===== src/rtl/mem_bus_arbiter.sv =====
// mem_bus_arbiter: shares one memory bus between the core and a secondary
// (debug/DMA) master. The core has priority; the secondary master is granted
// only on core-idle cycles, and the core is stalled while the secondary owns
// the bus.
//
// Optional build macro: ARB_EXT_BURST_LIMIT_EN. When it is defined, the number
// of stalled-core EXT accesses is capped at EXT_MAX_BURST, and a yield cycle
// is required before the secondary master can be granted again.
//
// Ports:
//   CLK, RESET                       clock, synchronous active-high reset
//   CORE_ABUS/DOUT/RD/WR -> MEM_*    core request, passed with zero latency
//   CORE_DIN, CORE_STALL             read data to the core, stall
//   EXT_REQ/ABUS/DOUT/RD/WR          secondary master request
//   EXT_GNT, EXT_ACK, EXT_DIN        grant, access acknowledge, read data
//   MEM_ABUS/DOUT/RD/WR, MEM_DIN     memory side of the bus
module mem_bus_arbiter #(
    parameter int AW            = 16,
    parameter int DW            = 16,
    parameter int EXT_MAX_BURST = 8
) (
    input  logic          CLK,
    input  logic          RESET,
    input  logic [AW-1:0] CORE_ABUS,
    input  logic [DW-1:0] CORE_DOUT,
    input  logic          CORE_RD,
    input  logic          CORE_WR,
    output logic [DW-1:0] CORE_DIN,
    output logic          CORE_STALL,
    input  logic          EXT_REQ,
    output logic          EXT_GNT,
    input  logic [AW-1:0] EXT_ABUS,
    input  logic [DW-1:0] EXT_DOUT,
    input  logic          EXT_RD,
    input  logic          EXT_WR,
    output logic [DW-1:0] EXT_DIN,
    output logic          EXT_ACK,
    output logic [AW-1:0] MEM_ABUS,
    output logic [DW-1:0] MEM_DOUT,
    output logic          MEM_RD,
    output logic          MEM_WR,
    input  logic [DW-1:0] MEM_DIN
);

    // The burst counter is 4 bits wide, so the limit must fit in 1..15.
    if (EXT_MAX_BURST < 1 || EXT_MAX_BURST > 15) begin : g_bad_max_burst
        $error("EXT_MAX_BURST must be in 1..15");
    end

    typedef enum logic [1:0] {
        S_CORE    = 2'd0,
        S_EXT     = 2'd1,
        S_RELEASE = 2'd2
    } state_t;

    state_t r_state;
    state_t w_next;

    logic w_core_act;
    logic w_ext_act;
    logic w_stall;
    logic w_ack;
    logic w_force;
    logic w_yield_ok;

    assign w_core_act = CORE_RD | CORE_WR;
    assign w_ext_act  = EXT_RD | EXT_WR;

    // The read data is broadcast; the strobes decide who consumes it.
    assign CORE_DIN   = MEM_DIN;
    assign EXT_DIN    = MEM_DIN;
    assign EXT_ACK    = w_ack;
    assign CORE_STALL = w_stall;

`ifdef ARB_EXT_BURST_LIMIT_EN
    localparam logic [3:0] LP_MAX = 4'(EXT_MAX_BURST);

    logic [3:0] r_cnt;
    logic       r_yield;

    // Release on the cycle that performs the last allowed stalled access.
    assign w_force = (r_state == S_EXT) && w_stall && w_ack &&
                     (r_cnt == LP_MAX - 4'd1);
    assign w_yield_ok = !r_yield;

    always_ff @(posedge CLK) begin
        if (RESET) begin
            r_cnt <= 4'd0;
        end else if (r_state == S_EXT && w_stall) begin
            if (w_ack && r_cnt != LP_MAX) begin
                r_cnt <= r_cnt + 4'd1;
            end
        end else begin
            r_cnt <= 4'd0;
        end
    end

    // After a forced release, EXT must wait until the core has used the bus
    // or EXT itself has let go of its request.
    always_ff @(posedge CLK) begin
        if (RESET) begin
            r_yield <= 1'b0;
        end else if (w_force) begin
            r_yield <= 1'b1;
        end else if (r_state == S_CORE && (w_core_act || !EXT_REQ)) begin
            r_yield <= 1'b0;
        end
    end
`else
    assign w_force    = 1'b0;
    assign w_yield_ok = 1'b1;
`endif

    always_ff @(posedge CLK) begin
        if (RESET) begin
            r_state <= S_CORE;
        end else begin
            r_state <= w_next;
        end
    end

    always_comb begin
        w_next = r_state;
        unique case (r_state)
            S_CORE: begin
                if (EXT_REQ && !w_core_act && w_yield_ok) begin
                    w_next = S_EXT;
                end
            end
            S_EXT: begin
                if (!EXT_REQ || w_force) begin
                    w_next = S_RELEASE;
                end
            end
            S_RELEASE: w_next = S_CORE;
            default:   w_next = S_CORE;
        endcase
    end

    // Bus mux: the core path is the default so it adds no latency.
    always_comb begin
        MEM_ABUS = CORE_ABUS;
        MEM_DOUT = CORE_DOUT;
        MEM_RD   = CORE_RD;
        MEM_WR   = CORE_WR;
        EXT_GNT  = 1'b0;
        w_ack    = 1'b0;
        w_stall  = 1'b0;
        if (RESET) begin
            MEM_RD = 1'b0;
            MEM_WR = 1'b0;
        end else begin
            unique case (r_state)
                S_EXT: begin
                    MEM_ABUS = EXT_ABUS;
                    MEM_DOUT = EXT_DOUT;
                    MEM_RD   = EXT_RD;
                    MEM_WR   = EXT_WR;
                    EXT_GNT  = 1'b1;
                    w_ack    = w_ext_act;
                    w_stall  = w_core_act;
                end
                S_RELEASE: begin
                    MEM_RD  = 1'b0;
                    MEM_WR  = 1'b0;
                    w_stall = w_core_act;
                end
                default: begin
                end
            endcase
        end
    end

endmodule


===== config.mk =====
export PLATFORM = ihp-sg13g2
export DESIGN_NAME = mem_bus_arbiter
export DESIGN_NICKNAME = d
export VERILOG_FILES = /design/src/rtl/mem_bus_arbiter.sv
export SDC_FILE = /design/constraint.sdc
export NUM_CORES = 1
export LEC_CHECK = 0
export ABC_CLOCK_PERIOD_IN_PS = 2300
export CORE_AREA = 35 35 98 101
export DETAILED_ROUTE_END_ITERATION = 10
export DIE_AREA = 0 0 133 136
export DONT_BUFFER_PORTS = 1
export PLACE_DENSITY_LB_ADDON = 0.15
export REMOVE_ABC_BUFFERS = 1
export SYNTH_ARGS = -nofsm -noshare
export SYNTH_HDL_FRONTEND = slang
export SYNTH_SLANG_ARGS = --single-unit

===== constraint.sdc =====
create_clock -name CLK -period 2.3 [get_ports CLK]
set_input_delay 0.23 -clock CLK [delete_from_list [all_inputs] [get_ports CLK]]
set_output_delay 0.23 -clock CLK [all_outputs]
set_load 0.01 [all_outputs]

==> flow_metrics.tcl, run 1 <==
set metrics [dict create \
    synth.most_common_cell "buf_1" \
    cts_max_path_buffers 2 \
    grt_use_total_pct 4.34 \
    start_util_pct 33.6 \
    hold_buffers 0 \
    dr.pass1.iters 4 \
    fillers 271 \
    port_buffers 0 \
    grt_remaining_overflow 0 \
    cts.sinks 2 \
    max_cap_violations 0 \
    grt_pass1_vias 553 \
    drive_gt1_share_pct 15.9 \
    min-delay-start "EXT_REQ" \
    antenna_found_initial 0 \
    status "finished clean" \
    grt_setup_unrepaired "false" \
    r2r_start "r_state[0]$_SDFFE_PP0P_" \
    gp_congestion 0.598 \
    fin_area_um2 958 \
    drv_fanout 0 \
    yosys.area.top_type_share_pct 41.1 \
    cp_max_fo 8 \
    vias 481 \
    grt_start_max_net_pins 9 \
    maxSlewViolCount 0 \
    yosys.area.top_type "mux2_1" \
    skew_ns 0.00109 \
    antenna_cells 0 \
    wire_per_inst_um 98.2 \
    final_nets 152 \
    post-cts-setup-buffer-count 0 \
    synth_area_um2 1280 \
    core_um2 3800 \
    yosysWarnings 1 \
    area_delta_synth_final_pct -25.1 \
    finalCriticalPeriod_ns 1.42 \
    cts_max_level 1 \
    dp_hpwl_mm 5.80 \
    finalSetupViolCount 0 \
    synthTopCellsByArea "mux2_1, buf_1, buf_16" \
    tns_ns 0 \
    die_area_um2 18100 \
    place_area_um2 931 \
    route.detailed.drc 0 \
    via_per_inst 7.63 \
    ys_types 18 \
    tightest_slew_ns 0.204 \
    wl_mm 6.19 \
    top_regs "r_state (2)" \
    slowest_delay_ns 0.25 \
    arrival_ns 1.19 \
    grt_first_pass_wirelength_mm 7.31 \
    synth_flop_cell "dfrbpq_1" \
    insertion_delay_ns 0.13 \
    nWellTaps 0 \
    power_uw 138 \
    drtIter0Drc 13 \
    antenna_left 0 \
    worstSetupPathType "reg2out" \
    max_freq_ghz 0.705 \
    cp_slowest_cell "mux2_1" \
    cts_tree "done" \
    crit_path_start "r_state[1]$_SDFFE_PP0P_" \
    syn_area_per_cell_um2 14.2 \
    regMostFlops "r_state" \
    path_cells "nor2_2 > nand2_2 > buf_1 > buf_1 > mux2_1" \
    core.rowCount 16 \
    power_leakage_uw 0.180 \
    endpoint_kind "output pin" \
    die_y_um 136 \
    largest_register_ff_count 2 \
    min_path_type "in2reg" \
    required_ns 2.07 \
    cts_buffers 3 \
    clkTransAtPathRegs_ns 0.02 \
    synth-seq-area-share_pct 7.66 \
    max_slew_margin_pct 91.9 \
    p_per_area_nw_per_um2 144 \
    hold_violations 0 \
    cp-start-kind "flop" \
    worst_path_most_repeated_cell "buf_1" \
    ios 156 \
    cts_resized 0 \
    fin_crit_sh_pct 61.6 \
    die_w_um 133 \
    synth_seq_cells 2 \
    cts_root_buffer "buf_2" \
    ir_drop_uv 271 \
    synth_cells 90 \
    netlist_top_cells_count "buf_1, mux2_1, mux2_2" \
]
area by class of cell:
cell class,instances,area (µm²),area share (%)
Sequential cell,2,98.0,10.2
Clock buffer,3,27.2,2.84
Multi-Input combinational cell,50,777,81.1
Tie cell,2,14.5,1.52
Inverter,1,5.44,0.568
Timing Repair Buffer,5,36.3,3.79
worst max-delay path, delay by kind of cell, from the launching register on:
family | cells | cell delay, ns
flops | 1 | 0.23
mux | 1 | 0.25
simple gates | 2 | 0.14
buf+inv | 2 | 0.43
through the flow:
stage	cells	setup slack (ns)	hold slack, ns	util (%)
2_1_floorplan	55	1.11	0.286	-
3_3_place_gp	60	1.04	0.304	24.5
3_5_place_dp	60	0.995	0.293	24.5
4_1_cts	63	0.852	0.155	25.2
5_1_grt	63	0.761	0.149	25.2
6_report	63	0.882	0.157	25.2
cells by family (layout without fill, tap and decap cells):
group | count (synthesis) | in the layout | share of synthesized area (%)
AO/OA/AOI/OAI | 2 | 2 | 1.42
multiplexers | 34 | 34 | 48.9
flip-flops | 2 | 2 | 7.66
AND/OR/NAND/NOR | 13 | 13 | 9.22
buffers and inverters | 37 | 9 | 31.1
other | 1 | 2 | 0.567
XOR/XNOR | 1 | 1 | 1.13
final timing paths:
path                                   to  slack (ns)  depth (start not counted)
hold / removal    r_state[1]$_SDFFE_PP0P_        0.16                          1
setup / recovery             MEM_ABUS[14]        0.88                          5
setup reg to reg  r_state[0]$_SDFFE_PP0P_        1.68                          2
hold reg to reg   r_state[1]$_SDFFE_PP0P_        0.41                          2
power breakdown:
part	total (µW)	switching (µW)	internal, µW
logic	50.5	26.7	23.8
registers	49.1	0.977	48.2
clock network	38.2	12.7	25.3
cell usage in the layout, fill, tap and decap left out:
master    instances
mux2_1           29
mux2_2            5
buf_1             5
nor2_1            4
buf_2             3
nand2b_1          2
nand3_1           2
a21oi_1           2
dfrbpq_1          2
tiehi             2
nor3_1            1
or2_1             1
and3_1            1
nor2_2            1
nand2_2           1
inv_1             1
xnor2_1           1
layer usage:
| layer | up-vias | track usage [%] | wire (µm) |
|---|---|---|---|
| Metal1 | 218 | - | - |
| Metal2 | 259 | 9.38 | 3040 |
| Metal3 | 4 | 8.09 | 3150 |
| Metal4 | 0 | 0 | 2 |
| Metal5 | - | 0 | 0 |
(Power assumes the default switching activity.)
==> run 2: changes to the inputs <==
ABC_AREA = 1   (was default)
ABC_CLOCK_PERIOD_IN_PS = 1200   (was 2300)
clock period = 1.2 ns   (was 2.3 ns; I/O delays follow)
==> flow_metrics.tcl, run 2 <==
set metrics [dict create \
    status "finished clean" \
    clkTransAtPathRegs_ns 0.02 \
    via_per_inst 5.40 \
    grt_setup_unrepaired "false" \
    port_buffers 0 \
    top_regs "r_state (2)" \
    p_per_area_nw_per_um2 241 \
    finalCriticalPeriod_ns 1.07 \
    routed-wl-metal4_um 15 \
    grt_use_total_pct 4.32 \
    nWellTaps 0 \
    ios 156 \
    die_y_um 136 \
    area_delta_synth_final_pct -12.4 \
    wl_mm 6.38 \
    cp_max_fo 8 \
    synth.most_common_cell "nand2_1" \
    fillers 278 \
    final_cell_mix "nand2_1, inv_1, o21ai_1" \
    cts.sinks 2 \
    wl_metal3_mm 3.51 \
    cts_root_buffer "buf_2" \
    synth_cells 158 \
    synth-simple-area-share_pct 26.3 \
    drive_gt1_share_pct 5.88 \
    synthMuxAreaShare_pct 0 \
    synth-xor-area-share_pct 1.14 \
    die_w_um 133 \
    antenna_left 0 \
    layout.cells.most_common "nand2_1" \
    drt-metal2-wl_mm 2.85 \
    synth_seq_cells 2 \
    cts_max_level 1 \
    cts_tree "done" \
    grt_pass1_vias 737 \
    fin_area_um2 1120 \
    synth-seq-area-share_pct 7.68 \
    fin_crit_sh_pct 89.1 \
    drv_fanout 0 \
    max_slew_margin_pct 89.6 \
    maxSlewViolCount 0 \
    max_cap_violations 0 \
    ys_types 13 \
    path_cells "nor2_2 > nand2_2 > buf_1 > buf_1 > o21ai_1" \
    max_freq_ghz 0.936 \
    cts_buffers 3 \
    cts_max_path_buffers 2 \
    yosys.area.top_type_share_pct 22.8 \
    worstSetupPathType "reg2out" \
    grt_first_pass_wirelength_mm 7.47 \
    synthTopCellsByArea "o21ai_1, nand2_1, buf_1" \
    netlist_top_cells_count "nand2_1, buf_1, inv_1" \
    core.rowCount 16 \
    gp_congestion 0.616 \
    hold_violations 0 \
    power_leakage_uw 0.169 \
    tightest_slew_ns 0.261 \
    die_area_um2 18100 \
    required_ns 1.08 \
    slowest_delay_ns 0.20 \
    endpoint_kind "output pin" \
    seq_area_um2 98.0 \
    worst_path_most_repeated_cell "buf_1" \
    skew_ns 0.00133 \
    syn_area_per_cell_um2 8.07 \
    final_nets 225 \
    route.detailed.drc 0 \
    cts_resized 0 \
    largest_register_ff_count 2 \
    antenna_found_initial 0 \
    wire_per_inst_um 46.9 \
    min_path_type "in2reg" \
    finalSetupViolCount 0 \
    ir_drop_uv 825 \
    yosysWarnings 1 \
    cp_slowest_cell "o21ai_1" \
    synth_compound_area_share_pct 24.9 \
    synth_comb_area_leader "buffers and inverters" \
    start_util_pct 33.5 \
    synth_area_um2 1280 \
    yosys.area.top_type "o21ai_1" \
    cp-start-kind "flop" \
    dp_slack_ns 0.189 \
    arrival_ns 0.95 \
    synth_flop_cell "dfrbpq_1" \
    grt_remaining_overflow 0 \
    place_area_um2 1080 \
    dp_hpwl_mm 5.96 \
    layout_setup_ws_ns 0.131 \
    tns_ns 0 \
    multi_input_area_um2 668 \
    grt_start_max_net_pins 9 \
    antenna_cells 0 \
    drtIter0Drc 36 \
    hold_buffers 0 \
    regMostFlops "r_state" \
    core_um2 3800 \
    insertion_delay_ns 0.13 \
    dr.pass1.iters 3 \
    vias 735 \
]
run 2: cell types whose count changed after synthesis, sizes merged:
| cell | change |
|---|---|
| nand3 | -2 |
| nor2 | +1 |
| mux2 | -34 |
| buf | +3 |
| nand2 | +37 |
| inv | +34 |
| and3 | -1 |
| nand2b | -2 |
| or2 | -1 |
| a21oi | +1 |
| o21ai | +32 |
run 2: critical path: cells and delay by family, from the launching register on:
family / cells / cell delay (ns)
buffers and inverters: 2 / 0.28
and+or+nand+nor: 2 / 0.15
DFF: 1 / 0.19
AOI/OAI and AO/OA: 1 / 0.20
run 2: path summary, 6_finish.rpt:
path | to | from | cells past startpoint | slack, ns
setup reg to reg | r_state[1]$_SDFFE_PP0P_ | r_state[1]$_SDFFE_PP0P_ | 5 | 0.44
setup / recovery | MEM_ABUS[3] | r_state[1]$_SDFFE_PP0P_ | 5 | 0.13
hold / removal | r_state[1]$_SDFFE_PP0P_ | EXT_REQ | 1 | 0.05
hold reg to reg | r_state[0]$_SDFFE_PP0P_ | r_state[0]$_SDFFE_PP0P_ | 2 | 0.34
run 2: power by group:
group | switching (µW) | internal (µW)
Sequential | 0.892 | 92.4
Clock | 23.1 | 48.4
Combinational | 74.4 | 30.4
Total | 98.4 | 171
run 2: layer usage:
metal / vias up / global-route usage, % / part of all wire, %
Metal1: 392 / - / -
Metal2: 335 / 8.37 / 45
Metal3: 8 / 8.79 / 55
Metal4: 0 / 0 / 0.24
Metal5: - / 0 / 0
run 2: repair_timing:
item | 4_1_cts | 5_1_grt
hold endpoints to repair | 0 | 0
setup endpoints to repair | 0 | 2
setup buffers | 0 | 1
run 2: cells by family after synthesis:
family | count (synthesis)
other | 1
buffers and inverters | 74
xor gates and xnor gates | 1
DFF | 2
AOI/OAI and AO/OA | 35
and+or+nand+nor | 45
run 2: metrics by stage:
stage	total power, µW	utilization, %	cells	hold slack (ns)
6_report	270	29.4	136	0.0482
3_5_place_dp	202	28.5	132	0.186
4_1_cts	275	29.2	135	0.0479
5_1_grt	292	29.4	136	0.0464
2_1_floorplan	169	-	120	0.176
3_3_place_gp	200	28.5	132	0.191
run 2: area by class of cell:
class,count,share of cell area (%)
clock buffers,3,2.44
multi-input cells,81,59.7
flip-flops and latches,2,8.77
repair buffers,13,10.7
inverters,35,17.0
tie cells,2,1.30
==> run 3: changes to the inputs <==
CAP_MARGIN = 0   (was default)
SETUP_SLACK_MARGIN = 0.3   (was default)
==> flow_metrics.tcl, run 3 (same netlist as run 2, synthesis figures left out) <==
set metrics [dict create \
    via_per_inst 5.36 \
    die_y_um 136 \
    max_slew_margin_pct 91.1 \
    use_metal4_pct 0 \
    grt_pass1_vias 775 \
    core.rowCount 16 \
    min_path_type "in2reg" \
    grt_use_total_pct 4.39 \
    hold_violations 0 \
    worstSetupPathType "reg2out" \
    dp_hpwl_mm 5.96 \
    cp-start-kind "flop" \
    drtIter0Drc 28 \
    cp_slowest_cell "dfrbpq_2" \
    gp_congestion 0.616 \
    layout_setup_ws_ns 0.229 \
    top_regs "r_state (2)" \
    port_buffers 0 \
    r2r_start "r_state[1]$_SDFFE_PP0P_" \
    route.detailed.drc 0 \
    grt_setup_unrepaired "true" \
    clkTransAtPathRegs_ns 0.02 \
    die_w_um 133 \
    core_um2 3800 \
    cts_max_path_buffers 2 \
    p_per_area_nw_per_um2 203 \
    maxSlewViolCount 0 \
    regMostFlops "r_state" \
    slowest_delay_ns 0.18 \
    drive_gt1_share_pct 17.7 \
    die_area_um2 18100 \
    grt_start_max_net_pins 9 \
    tightest_slew_ns 0.224 \
    ir_drop_uv 891 \
    ios 156 \
    grt_remaining_overflow 0 \
    top_usage_layer "Metal3" \
    cts_root_buffer "buf_2" \
    vias 756 \
    cts_buffers 3 \
    status "finished clean" \
    grtUsagemetal3_pct 8.87 \
    required_ns 1.08 \
    finalCriticalPeriod_ns 0.971 \
    antenna_cells 0 \
    endpoint_kind "output pin" \
    finalSetupViolCount 0 \
    final_cell_mix "inv_1, nand2_1, o21ai_1" \
    start_util_pct 33.5 \
    insertion_delay_ns 0.13 \
    tns_ns 0 \
    wl_mm 6.46 \
    area_delta_synth_final_pct 11.7 \
    fin_crit_sh_pct 81.0 \
    max_cap_violations 0 \
    drv_fanout 0 \
    min-delay-start "EXT_REQ" \
    dp_slack_ns 0.189 \
    wire_per_inst_um 45.8 \
    dr.pass1.iters 4 \
    antenna_left 0 \
    power_leakage_uw 0.157 \
    cp_max_fo 8 \
    path_cells "nor2_2 > nand2_2 > buf_8 > buf_16 > buf_1 > nand2_1 > o21ai_1" \
    metal2_usage_pct 8.60 \
    arrival_ns 0.85 \
    power_uw 290 \
    cts.sinks 2 \
    nWellTaps 0 \
    crit_path_start "r_state[1]$_SDFFE_PP0P_" \
    final_nets 230 \
    cts_tree "done" \
    grt_first_pass_wirelength_mm 7.65 \
    max_freq_ghz 1.03 \
    skew_ns 0.000315 \
    cts_max_level 1 \
    largest_register_ff_count 2 \
    antenna_found_initial 0 \
]
## run 3: critical path, delay by kind of cell, from the launching register on
| kind | cells | cell delay [ns] |
|---|---|---|
| buf+inv | 3 | 0.24 |
| simple gates | 3 | 0.18 |
| flops | 1 | 0.18 |
| compound gates | 1 | 0.12 |
## run 3: routing by layer
layer	share of wire, %	wire [µm]
Metal2	45	2920
Metal3	55	3530
Metal4	0.17	11
Metal5	0	0
## run 3: path summary, 6_finish.rpt
path	end	slack, ns	cells after the start
max	MEM_ABUS[12]	0.23	7
min reg2reg	r_state[0]$_SDFFE_PP0P_	0.31	3
min	r_state[1]$_SDFFE_PP0P_	0.05	1
max reg2reg	r_state[1]$_SDFFE_PP0P_	0.50	5
## run 3: cell type report
type	instances	area, µm²
Fill cell	257	2380
Clock buffer	3	27.2
Inverter	35	191
Timing Repair Buffer	18	396
Tie cell	2	14.5
Multi-Input combinational cell	81	697
Sequential cell	2	99.8
## run 3: stage by stage
stage	utilization (%)	hold WS [ns]	instance area, µm²	std cells
after detailed placement	28.5	0.186	1080	132
after global routing	37.5	0.0531	1420	141
after global placement	28.5	0.191	1080	132
final	37.5	0.0508	1420	141
after floorplan	-	0.176	971	120
after CTS	34.1	0.0480	1300	140
## run 3: what timing repair did
action                                  in CTS  in global routing
setup buffers                                5                  1
resized for setup                           22                 12
hold endpoints to repair                     0                  0
pin swaps                                    9                  8
hold buffers                                 0                  0
endpoints found under the setup margin      33                 36
## run 3: where the power goes
group          internal (µW)  switching (µW)  total, µW
Combinational           47.4            78.2        126
Sequential              92.6           0.780       93.4
Clock                   48.4            22.2       70.7
